<file path="config.mk">
export PLATFORM = asap7
export DESIGN_NAME = t_to_sr_driver
export DESIGN_NICKNAME = d
export VERILOG_FILES = /design/src/rtl/ff_pkg.sv /design/src/rtl/t_to_sr_driver_enc.sv /design/src/rtl/t_to_sr_driver.sv
export SDC_FILE = /design/constraint.sdc
export NUM_CORES = 1
export LEC_CHECK = 0
export BUFFER_PORTS_ARGS = -buffer_cell BUFx2_ASAP7_75t_R
export CORE_MARGIN = 3
export CORE_UTILIZATION = 50
export CORNER = BC
export DETAILED_ROUTE_END_ITERATION = 10
export PLACE_DENSITY = 0.71
export SYNTH_ARGS = -nofsm -noshare
export SYNTH_HDL_FRONTEND = slang
export SYNTH_SLANG_ARGS = --single-unit
</file>
<file path="constraint.sdc">
# times in ps, capacitances in fF
create_clock -name clk -period 180 [get_ports clk]
set_input_delay 54 -clock clk [delete_from_list [all_inputs] [get_ports clk]]
set_output_delay 54 -clock clk [all_outputs]
set_load 5 [all_outputs]
</file>
<file path="src/rtl/ff_pkg.sv">
// ----------------------------------------------------------------------------
// ff_pkg
//   Shared types and helpers for flip-flop excitation drivers.
//   - drv_state_t : driver FSM states (IDLE -> DRIVE -> SETTLE -> CHECK)
//   - sr_excite   : T-command to S/R excitation, don't-cares resolved to dc
//   - cnt_width   : width of a cycle counter able to hold max(a,b)
// ----------------------------------------------------------------------------
package ff_pkg;

    typedef enum logic [1:0] {
        IDLE,
        DRIVE,
        SETTLE,
        CHECK
    } drv_state_t;

    // Counter width for the pulse/settle phase counters.
    function automatic int unsigned cnt_width(input int unsigned a, input int unsigned b);
        int unsigned m;
        m = (a > b) ? a : b;
        return $clog2(m + 1);
    endfunction

    localparam int unsigned DEF_PULSE_CYCLES  = 2;
    localparam int unsigned DEF_SETTLE_CYCLES = 2;
    localparam int unsigned DEF_CNT_W         = cnt_width(DEF_PULSE_CYCLES, DEF_SETTLE_CYCLES);

    // Returns {s, r} for toggle command t applied to present state q.
    function automatic logic [1:0] sr_excite(input logic t, input logic q, input logic dc);
        logic [1:0] sr;
        unique case ({t, q})
            2'b00:   sr = {1'b0, dc};
            2'b01:   sr = {dc, 1'b0};
            2'b10:   sr = 2'b10;
            default: sr = 2'b01;
        endcase
        // S=R=1 is illegal for an SR FF; keeping S preserves a valid hold at Q=1.
        if (sr == 2'b11) begin
            sr = 2'b10;
        end
        return sr;
    endfunction

endpackage

</file>
<file path="src/rtl/t_to_sr_driver_enc.sv">
// ----------------------------------------------------------------------------
// sr_excitation_enc
//   Combinational T -> S/R excitation encoder.
//   Ports:
//     t  in  toggle command
//     q  in  present state of the target flip-flop
//     s  out set drive
//     r  out reset drive
//   DC_VAL selects the value driven on excitation-table don't-cares.
// ----------------------------------------------------------------------------
module sr_excitation_enc
    import ff_pkg::*;
#(
    parameter bit DC_VAL = 1'b0
) (
    input  logic t,
    input  logic q,
    output logic s,
    output logic r
);

    logic [1:0] sr;

    always_comb begin
        sr = sr_excite(t, q, DC_VAL);
        s  = sr[1];
        r  = sr[0];
    end

endmodule

</file>
<file path="src/rtl/t_to_sr_driver.sv">
// ----------------------------------------------------------------------------
// t_to_sr_driver
//   Accepts T commands and drives S/R into an external SR flip-flop so that it
//   behaves as a T flip-flop. Tracks the expected Q, waits for the FF to
//   settle, then compares the returned Q and counts mismatches.
//   Ports:
//     clk, rst   clock (rising edge), synchronous active-high reset
//     t_valid    command valid
//     t_in       toggle command (1 = toggle, 0 = hold)
//     t_ready    command accepted when t_valid & t_ready
//     s_out      registered S drive
//     r_out      registered R drive
//     q_fb       Q returned by the external FF (sampled only in CHECK)
//     q_model    internal expected Q
//     busy       high outside IDLE
//     mismatch   one-cycle pulse after a failed check
//     err_count  saturating mismatch count
// ----------------------------------------------------------------------------
module t_to_sr_driver
    import ff_pkg::*;
#(
    parameter int unsigned PULSE_CYCLES  = 2,
    parameter int unsigned SETTLE_CYCLES = 2,
    parameter int unsigned ERR_W         = 8,
    parameter bit          DC_VAL        = 1'b0,
    parameter bit          RESYNC        = 1'b1
) (
    input  logic             clk,
    input  logic             rst,
    input  logic             t_valid,
    input  logic             t_in,
    output logic             t_ready,
    output logic             s_out,
    output logic             r_out,
    input  logic             q_fb,
    output logic             q_model,
    output logic             busy,
    output logic             mismatch,
    output logic [ERR_W-1:0] err_count
);

    localparam int unsigned CNT_W = cnt_width(PULSE_CYCLES, SETTLE_CYCLES);
    localparam logic [CNT_W-1:0] PULSE_LAST  = CNT_W'(PULSE_CYCLES - 1);
    localparam logic [CNT_W-1:0] SETTLE_LAST = CNT_W'(SETTLE_CYCLES - 1);

    drv_state_t       state_q, state_d;
    logic [CNT_W-1:0] cnt_q, cnt_d;
    logic             s_q, s_d;
    logic             r_q, r_d;
    logic             q_model_q, q_model_d;
    logic             exp_q, exp_d;
    logic             mism_q, mism_d;
    logic [ERR_W-1:0] err_q, err_d;
    logic             enc_s, enc_r;

    sr_excitation_enc #(
        .DC_VAL(DC_VAL)
    ) u_enc (
        .t(t_in),
        .q(q_model_q),
        .s(enc_s),
        .r(enc_r)
    );

    always_ff @(posedge clk) begin
        if (rst) begin
            state_q   <= IDLE;
            cnt_q     <= '0;
            s_q       <= 1'b0;
            r_q       <= 1'b0;
            q_model_q <= 1'b0;
            exp_q     <= 1'b0;
            mism_q    <= 1'b0;
            err_q     <= '0;
        end else begin
            state_q   <= state_d;
            cnt_q     <= cnt_d;
            s_q       <= s_d;
            r_q       <= r_d;
            q_model_q <= q_model_d;
            exp_q     <= exp_d;
            mism_q    <= mism_d;
            err_q     <= err_d;
        end
    end

    // S/R are registered: the value computed here appears on s_out/r_out the
    // cycle after the state transition that produced it.
    always_comb begin
        state_d   = state_q;
        cnt_d     = cnt_q;
        s_d       = 1'b0;
        r_d       = 1'b0;
        q_model_d = q_model_q;
        exp_d     = exp_q;
        mism_d    = 1'b0;
        err_d     = err_q;

        unique case (state_q)
            IDLE: begin
                if (t_valid) begin
                    state_d = DRIVE;
                    cnt_d   = '0;
                    s_d     = enc_s;
                    r_d     = enc_r;
                    exp_d   = q_model_q ^ t_in;
                end
            end
            DRIVE: begin
                if (cnt_q == PULSE_LAST) begin
                    state_d = SETTLE;
                    cnt_d   = '0;
                end else begin
                    cnt_d = cnt_q + CNT_W'(1);
                    s_d   = s_q;
                    r_d   = r_q;
                end
            end
            SETTLE: begin
                if (cnt_q == SETTLE_LAST) begin
                    state_d = CHECK;
                    cnt_d   = '0;
                end else begin
                    cnt_d = cnt_q + CNT_W'(1);
                end
            end
            CHECK: begin
                state_d = IDLE;
                if (q_fb != exp_q) begin
                    mism_d    = 1'b1;
                    err_d     = (&err_q) ? err_q : err_q + ERR_W'(1);
                    q_model_d = RESYNC ? q_fb : exp_q;
                end else begin
                    q_model_d = exp_q;
                end
            end
            default: begin
                state_d = IDLE;
            end
        endcase
    end

    assign t_ready   = (state_q == IDLE) & ~rst;
    assign busy      = (state_q != IDLE);
    assign s_out     = s_q;
    assign r_out     = r_q;
    assign q_model   = q_model_q;
    assign mismatch  = mism_q;
    assign err_count = err_q;

    a_no_s_and_r: assert property (@(posedge clk) disable iff (rst) !(s_out && r_out));

endmodule

</file>
==> results of run 1 <==
-- logic make-up after synthesis --
kind of cell / Yosys count / synth area share
compound gates: 24 / 0.2221
xor+xnor: 3 / 0.03797
buf+inv: 22 / 0.09091
flops: 17 / 0.3913
simple gates: 35 / 0.2578
-- worst max path at each step --
stage | from | end | slack (ps) | cells past startpoint
floorplan | state_q[1]$_SDFFE_PP0P_ | t_ready | 9 | 3
global placement | q_fb | err_count[3]$_SDFFE_PP0P_ | 6 | 5
detailed placement | q_fb | err_count[3]$_SDFFE_PP0P_ | 4 | 5
CTS | state_q[1]$_SDFFE_PP0P_ | t_ready | 0.8 | 3
global route | state_q[1]$_SDFFE_PP0P_ | t_ready | -1 | 3
finish | state_q[0]$_SDFFE_PP0P_ | t_ready | 3 | 3
-- sequential cells by signal (all words and copies together), names as in the netlist --
name / count
cnt_q: 2
err_count: 8
exp_q: 1
state_q: 2
mismatch: 1
r_out: 1
q_model: 1
s_out: 1
-- area by class of cell --
| type | count | area (um2) | area share |
|---|---|---|---|
| inverters | 18 | 0.7873 | 0.04909 |
| clock buffers | 4 | 0.2916 | 0.01818 |
| repair buffers | 30 | 2.377 | 0.1482 |
| flip-flops and latches | 17 | 4.972 | 0.3100 |
| multi-input cells | 62 | 6.619 | 0.4127 |
| well taps | 34 | 0.9914 | 0.06182 |
-- report_power, final --
group / switching, mW / internal (mW)
clock: 0.0457 / 0.0297
sequential: 0.00429 / 0.148
combinational: 0.0287 / 0.0268
total: 0.0787 / 0.204
-- layout by cell type (no fill, tap or decap) --
cell type,instances
AO31x2_ASAP7_75t_R,1
AND4x1_ASAP7_75t_R,3
AOI211x1_ASAP7_75t_R,1
OR2x2_ASAP7_75t_R,3
BUFx3_ASAP7_75t_R,13
NAND2x1_ASAP7_75t_R,4
OR4x1_ASAP7_75t_R,5
AO21x1_ASAP7_75t_R,4
AND3x1_ASAP7_75t_R,6
DFFHQNx2_ASAP7_75t_R,1
OA21x2_ASAP7_75t_R,3
NOR3x1_ASAP7_75t_R,1
INVx1_ASAP7_75t_R,18
AOI21x1_ASAP7_75t_R,2
BUFx2_ASAP7_75t_R,21
NOR2x1_ASAP7_75t_R,3
AND3x2_ASAP7_75t_R,1
OAI21x1_ASAP7_75t_R,4
OA211x2_ASAP7_75t_R,9
OR3x1_ASAP7_75t_R,7
DFFHQNx1_ASAP7_75t_R,16
XOR2x2_ASAP7_75t_R,3
NAND2x2_ASAP7_75t_R,1
AND2x2_ASAP7_75t_R,1
-- routing by layer --
layer,global-route usage,routed length (um)
M2,0.05391,98
M3,0.04811,116
M7,0,0
M4,0.01916,34
M6,0,0
M5,0.01048,9
-- critical path, delay by kind of cell, from the launching register on --
family                 cells  cell delay, ps
flip-flops                 1              46
AND/OR/NAND/NOR            2              24
buffers and inverters      1              18
-- timing repair --
action                     4_1_cts  5_1_grt
setup endpoints to repair        3        3
hold endpoints to repair         0        0
gates resized for setup          2        1
cloned                           0        0
setup buffers                    3        2
==> metrics list, run 1 <==
- The run finished with clean final reports.
- Area after DPL: between 15 and 20 um2
* GPL Wtd Cong: a little under 0.5
- Measured along the x axis, the die boundary spans 11.03 um.
* Total Nets Final: around 140
- Main flop type after synthesis: DFFHQNx1_ASAP7_75t_R
- The first routing iteration left 15 violations.
- Async set-or-reset flop fraction in the synthesized netlist: 0
- For the final database, setup skew stands at approximately 2.2 ps.
- Worst slew slack as a fraction of its limit: 0.8188
* Share of synthesized area occupied by flip-flops and latches: 0.3913
- The startpoint identified for the worst hold timing path is rst.
- # port buffers: 18
- Number of instances on the worst hold path: 2
- Peak Freq: 5.664 GHz
- Share of the cycle needed by the critical path after routing: 0.9808
- Worst slack after detailed placement: ~3.7 ps
- Total power for the finished layout comes to around 0.28 mW.
- Total routing resource utilization after global routing: 0.02679
- The first detailed-routing pass ran for 2 iterations.
* Share of cells above drive strength 1: 0.4351
* Post-detailed-route count of antenna-violating nets: 0
* Setup violations, final: 0
* CTS hold repair buffers: 0
* R2R cell count: 5
* CTS tree: done
* Final hold viol count: 0
* Number of buffers between clock root and the deepest sink: 2
- The area growth from synthesis to layout is 26.58%.
- CTS saw 17 sinks.
- Remaining global-route overflow: 0
- VDD IR max: 7.460 mV
* Terminating pin of the worst hold path: err_count[7]$_SDFFE_PP0P_
- Beginning of the worst register-to-register path: state_q[1]$_SDFFE_PP0P_
- After routing the design area is 16.04 um2.
* Largest area contributor in the synthesized netlist: DFFHQNx1_ASAP7_75t_R
- At the worst endpoint, the required time is approximately 130 ps.
- Antenna diode count: 0
* Transition at the pin with the smallest max-transition slack: about 58 ps
* Wirelength, routed: about 260 um
- Number of CTS-inserted buffers: 3
* Core Area: between 20 and 25 um2
* Number of max-slew violations in the final report: 0
* Syn_area_per_cell: about 0.13 um2
- Worst setup EP type: output pin
* Power Density: 17,640 nW/um2
- HP Class: in2reg
- Drt drc: 0
- When the netlist entered floorplanning its net count stood at 106.
- WHS: 31.70 ps
- Once routing completed, OpenROAD measured the worst setup slack at around 3.5 ps.
- Using the TritonRoute via totals, the vias-per-cell ratio works out to just under 6.
* IO Count: 19
* Count of state elements after synthesis: 17
- Dividing the detail-routed wire length by the instance count gives around 1.6 um.
* Post-CTS clock slew at the launch and capture registers of the worst setup and hold paths: 22 ps
- Largest cells by area after synthesis: DFFHQNx1_ASAP7_75t_R 39%, OA211x2_ASAP7_75t_R 8.3%, INVx1_ASAP7_75t_R 6.2%
- Setup_tns: 0 ps
- Fill cells in the final layout number 134.
- The critical path is of the reg2out type.
- In the synthesized netlist, the cells that appear most often are 18 x INVx1_ASAP7_75t_R, 17 x DFFHQNx1_ASAP7_75t_R, 9 x OA211x2_ASAP7_75t_R, 7 x OR3x1_ASAP7_75t_R, 6 x AND3x1_ASAP7_75t_R.
- Entering global routing, the biggest net connects 14 pins.
* Dpl hpwl: 204.8 um
- The cell area that synthesis handed to floorplanning was roughly 13 um2.
- Core utilization of the finished layout: 0.7033
* Number of placement rows: 17
* Wire length of the first global-routing pass: roughly 420 um
- Placed Cells incl. Taps: between 150 and 200
* Total of warnings raised by yosys: 1
* Via count of the first global-routing pass: 924
* Worst setup slack for register-to-register paths: between 5 and 6 ps
- Yosys top cell area share: 0.3913
* Insertion delay of the later-clocked pin in the worst-skew pair: 33 ps
* Data arrival time of the worst path: between 100 and 150 ps
* Post-Layout Cell Count: 165
* Cell-by-cell trace of the critical path: NAND2x2 -> NOR2x1 -> BUFx3
- For this run, the slowest stage of the critical path takes between 40 and 50 ps.
* Root buffer cell: BUFx2_ASAP7_75t_R
- Final critical-path required period: about 180 ps
* Most common cell in the synthesized netlist: INVx1_ASAP7_75t_R
- The worst setup path is launched from a flip-flop.
- Die Area: between 100 and 150 um2
- Max-cap violations in this run came to 0.
- Across all layers, the routed design uses 975 vias.
* Crit Path Max Fanout: 3
- For this design the static power due to leakage is roughly 11 nW.
- Synthesis instantiated 22 different standard cells from the library.
- Measured along the y axis, the die boundary spans roughly 11 um.
* Initial Utilization: 0.5556
- Synthesis produced 101 cells.
* CTS HTree Levels: 1
* Standard cell with the maximum stage delay on the critical path: DFFHQNx1_ASAP7_75t_R
- Setup repair after global routing could not meet its margin everywhere.
- The worst register-to-register path ends at err_count[3]$_SDFFE_PP0P_.
Power figures use the tool's default switching activity.
==> run 2: changes to the inputs <==
CORE_MARGIN = 1.2   (was 3)
REMOVE_ABC_BUFFERS = 1   (was not set)
==> metrics list, run 2 (same netlist as run 1, synthesis figures left out) <==
- The routed design could run at a clock period as short as ~180 ps.
- STA classifies the critical path startpoint as a flip-flop.
- Placed Cells incl. Taps: approximately 160
- The critical path starts at state_q[1]$_SDFFE_PP0P_.
* Share of cells above drive strength 1: 0.4160
- In this run the count of I/O pins placed on the die edge is 19.
- Total Nets Final: between 100 and 150
- In this run the critical register-to-register path is launched from state_q[0]$_SDFFE_PP0P_.
- In this run the vertical extent of the chip is between 7 and 8 um.
* Number of placement rows: 18
- Power Density: 18,010 nW/um2
- TritonCTS built the clock tree.
* Sinks on Clock Net: 17
- M3 WL post-DR: approximately 96 um
* GPL Wtd Cong: approximately 0.48
* Cell-by-cell trace of the critical path: NAND2x2 -> NOR2x1 -> BUFx3
* Core Area: around 24 um2
- Initial Utilization: 0.5248
* Insertion delay of the later-clocked pin in the worst-skew pair: 33 ps
* Post-Layout Cell Count: ~160
- Total routing resource utilization after global routing: 0.04994
- For this run, design rule violations remaining after detail routing come to 0.
- The largest single stage delay on the critical path is ~49 ps.
- Number of buffers between clock root and the deepest sink: 2
- Leaving out fill and tap cells, the most frequent cell in the layout is BUFx2_ASAP7_75t_R.
- Pin count of the biggest net entering global routing: 14
* Setup violations, final: 0
- At the placement stage, the worst setup path has a slack of 5.241 ps.
* Standard cell with the maximum stage delay on the critical path: DFFHQNx2_ASAP7_75t_R
- The detailed router finished its first iteration with 41 violations.
* Required arrival time at the worst endpoint: 126 ps
- Area added between synthesis and finish: 23.01%
* Number of flip-flops under the largest register name: 8
* Top library cells by usage in the layout, fill and taps aside: 21 x BUFx2_ASAP7_75t_R, 18 x INVx1_ASAP7_75t_R, 15 x DFFHQNx1_ASAP7_75t_R
* Wirelength, routed: ~210 um
* Terminating pin of the worst hold path: err_count[7]$_SDFFE_PP0P_
- Using the TritonRoute via totals, the vias-per-cell ratio works out to between 5 and 6.
* Run status: complete, no violations
* M4 wire length: between 15 and 20 um
- In the global route stage, M2 resource usage came out at 0.1126.
- Dpl hpwl: 164.7 um
* Setup repair after global routing missed its margin: true
* Data arrival time of the worst path: ~120 ps
* Reported max-cap violation count: 0
* M3 Use GR: 0.09040
- Die Area: ~55 um2
- The count of final hold-check violations came to 0.
* R2R cell count: 5
- Setup slack on the worst reg-to-reg path comes out at roughly 5.8 ps.
* Worst slew slack as a fraction of its limit: 0.8098
* Post-CTS clock slew at the launch and capture registers of the worst setup and hold paths: 22 ps
* Cell family with the largest share of critical-path delay: flip-flops
- HP Class: in2reg
* Via count of the first global-routing pass: approximately 900
- Once routing completed, OpenROAD measured the worst setup slack at approximately 3.9 ps.
- Post-detailed-route count of antenna-violating nets: 0
* Antenna diode count: 0
- Clock tree synthesis selected as its root buffer the cell BUFx2_ASAP7_75t_R.
* Transition at the pin with the smallest max-transition slack: roughly 61 ps
- CP Buf/Inv Count: 1
- Number of instances on the worst hold path: 2
- The worst register-to-register path ends at err_count[3]$_SDFFE_PP0P_.
- Number of CTS-inserted buffers: 3
- For this design the static power due to leakage is about 10 nW.
* Start-to-end type of the worst setup path: reg2out
- Final clock skew: slightly below 2 ps
- # port buffers: 18
* Share of the cycle needed by the critical path after routing: 0.9781
- M2 routed wirelength after detailed routing: approximately 90 um
- IR analysis of the VDD net gives a maximum drop of between 6 and 7 mV.
* Drt pass-1 iters: 2
- After detailed routing, the average wire length per cell comes to approximately 1.3 um.
- Wire length of the first global-routing pass: between 300 and 400 um
* Peak-usage layer in the global routing report: M2
- In this run the most critical hold path is launched from rst.
- Remaining global-route overflow: 0
- Crit Path Max Fanout: 3
- Via count: roughly 960
* Number of max-slew violations in the final report: 0
- The die is around 7.4 um wide.
- CTS HTree Levels: 1
- STA classifies the critical path endpoint as an output pin.
- Derived from the worst setup path, the maximum achievable clock frequency is 5.680 GHz.
- GRT M4 Usage: 0.01883
-- run 2: cell types whose count changed in the layout (fill, tap and decap cells not counted) --
cell                  previous run  this run
DFFHQNx2_ASAP7_75t_R             1         2
BUFx3_ASAP7_75t_R               13         7
DFFHQNx1_ASAP7_75t_R            16        15
-- run 2: worst max path at each step --
stage                                            to  slack, ps  cells after the start
after global routing                        t_ready       -0.9                      3
after CTS                                   t_ready        0.4                      3
after global placement    err_count[3]$_SDFFE_PP0P_          6                      5
final                                       t_ready          4                      3
after detailed placement  err_count[3]$_SDFFE_PP0P_          5                      5
after floorplan                             t_ready          5                      2
-- run 2: layout make-up --
cell class | instances | area, um2
multi-input combinational | 62 | 6.619
inverter | 18 | 0.7873
timing repair buffer | 24 | 1.852
tap | 36 | 1.050
sequential | 17 | 4.986
clock buffer | 4 | 0.2916
fill | 142 | 8.558
-- run 2: where the power goes --
group	switching [mW]	internal (mW)
Sequential	0.00440	0.148
Combinational	0.0280	0.0252
Clock	0.0453	0.0297
-- run 2: layer usage --
metal,vias to the layer above,part of all wire
M7,-,0
M6,0,0
M5,0,0.047
M4,17,0.079
M3,49,0.45
M2,503,0.42
M1,394,-
-- run 2: what timing repair did --
item	4_1_cts	5_1_grt
setup buffers	2	0
endpoints found under the setup margin	2	1
resized for setup	3	1
endpoints found under the hold margin	0	0
pin swaps	0	2
hold buffers	0	0
-- run 2: stage by stage --
stage	power, mW	util	area [um2]	hold slack [ps]	setup TNS [ps]
finish	0.2808	0.6455	15.59	32.77	0
global route	0.2885	0.6455	15.59	33.25	-0.9483
CTS	0.2812	0.6449	15.57	32.73	0
detailed placement	0.2075	0.6220	15.02	39.11	0
global placement	0.2072	0.6220	15.02	38.66	0
floorplan	0.1966	-	12.31	36.86	0
==> run 3: changes to the inputs <==
SETUP_SLACK_MARGIN = 10.0   (was not set)
==> metrics list, run 3 (same netlist as run 1, synthesis figures left out) <==
* Transition at the pin with the smallest max-transition slack: 60.60 ps
* Critical path origin: state_q[1]$_SDFFE_PP0P_
- Area added between synthesis and finish: 31.07%
* Top library cells by usage in the layout, fill and taps aside: 18 x BUFx2_ASAP7_75t_R, 17 x BUFx3_ASAP7_75t_R, 14 x INVx1_ASAP7_75t_R, 14 x DFFHQNx1_ASAP7_75t_R, 9 x OA211x2_ASAP7_75t_R
- Beginning of the worst register-to-register path: err_count[4]$_SDFFE_PP0P_
- The detail route stage leaves a number of antenna-violating nets equal to 0.
* Net switching power: between 0.07 and 0.08 mW
- The share of total power dissipated in the clock network is 0.267.
- Dpl hpwl: roughly 160 um
- Of the cells placed in the final design, the portion with a size suffix greater than 1 is 0.4962.
- In this run, CTS created clock tree buffers numbering 3.
- Via count of the first global-routing pass: approximately 940
- R2R cell count: 5
- For this run, design rule violations remaining after detail routing come to 0.
- Avg WL per Cell: 1.361 um
* CTS hold repair buffers: 0
- Data arrival time of the worst path: approximately 120 ps
- M2 routed wirelength after detailed routing: around 85 um
* Starting DRT DRC Count: 4
- STA classifies the critical path endpoint as an output pin.
- Portion of total power attributed to sequential cells: 0.541
* Die Height: 7.433 um
* Worst setup slack for register-to-register paths: ~9.4 ps
* Root buffer cell: BUFx2_ASAP7_75t_R
- The register with the most flip-flops in the layout has 8 of them.
- Insertion delay of the later-clocked pin in the worst-skew pair: 33 ps
* Initial Utilization: 0.5248
* Drt pass-1 iters: 2
* Crit Path Max Fanout: 3
- In the detailed route, the total length drawn on M3 is approximately 110 um.
* Share of the cycle needed by the critical path after routing: 0.9782
- Setup violations remaining at the end of the flow were counted as 0.
- Endpoint of the worst register-to-register path: err_count[6]$_SDFFE_PP0P_
- Across every metal layer, demand over resource in global routing totals 0.05323.
- Vias per cell: around 5.9
* Run status: complete, no violations
* Worst setup endpoint: t_ready
- Sinks on Clock Net: 17
- Start-to-end type of the worst setup path: reg2out
- VDD IR max: approximately 6.4 mV
- The first global-routing pass estimated 395 um of wire.
- Share of total power in combinational logic: 0.193
- Power spread over the standard cell area amounts to 16,980 nW/um2.
* Number of placement rows: 18
- The worst hold path belongs to the class in2reg.
* Antenna diode count: 0
- Of the total power, the share spent switching nets is 0.2776.
- Final critical-path required period: 176.1 ps
- Number of max-slew violations in the final report: 0
- Pin count of the biggest net entering global routing: 14
* Peak Freq: about 5.7 GHz
- CTS built an H-tree with a depth of 1.
- Wirelength, routed: around 230 um
* Core utilization of the finished layout: 0.6878
- Clock skew on the completed layout was measured at approximately 2.0 ps.
* Worst slew slack as a fraction of its limit: 0.8106
* Final hold viol count: 0
- Number of buffers between clock root and the deepest sink: 2
* Die Width: between 7 and 8 um
- CTS tree: done
- Setup repair after global routing missed its margin: true
- Clock-pin slew was measured on the worst setup and hold paths at 22 ps.
- Leak: ~12 nW
- The library cell used most frequently in the layout, excluding fill and tap cells, is BUFx2_ASAP7_75t_R.
- The worst setup path is launched from a flip-flop.
- GPL Wtd Cong: ~0.48
- OpenSTA, run right after detailed placement, puts the worst setup slack at ~5.2 ps.
- Via count: between 1k and 1.5k
* # port buffers: 18
- IO Count: 19
- Remaining global-route overflow: 0
* Reported max-cap violation count: 0
- Internal: around 0.2 mW
* Die Area: between 50 and 60 um2
- Least setup slack across all paths after layout: roughly 3.9 ps
* Total Nets Final: ~140
- Required arrival time at the worst endpoint: roughly 130 ps
* M4 wire length: about 22 um
* Core Area: 24.14 um2
* Number of fill cells: 135
## run 3: power groups by stage
stage | sequential (mW) | combinational [mW] | clock, mW
final | 0.152 | 0.0543 | 0.0752
after global routing | 0.153 | 0.0568 | 0.0799
after CTS | 0.152 | 0.0537 | 0.0756
after detailed placement | 0.159 | 0.0483 | 0
after global placement | 0.159 | 0.0480 | 0
after floorplan | 0.159 | 0.0374 | 0
## run 3: layout make-up
cell class | instances | area [um2] | area share
Multi-Input combinational cell | 62 | 6.765 | 0.4074
Tap cell | 36 | 1.050 | 0.06321
Timing Repair Buffer | 32 | 2.654 | 0.1598
Inverter | 18 | 0.8456 | 0.05092
Clock buffer | 4 | 0.2916 | 0.01756
Sequential cell | 17 | 5.001 | 0.3011
## run 3: through the flow
stage / power [mW] / instances / hold WS [ps] / area [um2] / TNS, ps
2_1_floorplan: 0.1966 / 97 / 36.86 / 12.31 / 0
3_5_place_dp: 0.2075 / 155 / 39.11 / 15.02 / 0
5_1_grt: 0.2895 / 169 / 32.82 / 16.61 / -1.043
4_1_cts: 0.2818 / 167 / 32.73 / 16.14 / 0
6_report: 0.2819 / 169 / 32.52 / 16.61 / 0
3_3_place_gp: 0.2072 / 155 / 38.66 / 15.02 / 0
## run 3: worst min-delay path by stage
stage	startpoint	slack (ps)	depth (start not counted)	endpoint
after floorplan	err_count[7]$_SDFFE_PP0P_	37	1	err_count[7]$_SDFFE_PP0P_
after global placement	err_count[7]$_SDFFE_PP0P_	39	1	err_count[7]$_SDFFE_PP0P_
after detailed placement	err_count[7]$_SDFFE_PP0P_	39	1	err_count[7]$_SDFFE_PP0P_
after CTS	rst	33	2	err_count[7]$_SDFFE_PP0P_
after global routing	rst	33	2	err_count[7]$_SDFFE_PP0P_
final	rst	33	2	err_count[7]$_SDFFE_PP0P_
## run 3: repair_timing
action	4_1_cts	5_1_grt
setup buffers	8	2
endpoints found under the setup margin	8	12
gates resized for setup	6	10
pin swaps	1	6
## run 3: layer usage
layer,up-vias,GRT usage,share of wire
M4,17,0.02100,0.096
M2,514,0.1139,0.37
M5,0,0.02301,0.052
M1,410,-,-
M6,0,0,0
M3,64,0.1021,0.47
M7,-,0,0
## run 3: worst max-delay path: stages (launching register included)
cell and delay (ps):
DFFHQNx2_ASAP7_75t_R 49, NAND2x2_ASAP7_75t_R 14, NOR2x1_ASAP7_75t_R 8, BUFx3_ASAP7_75t_R 18
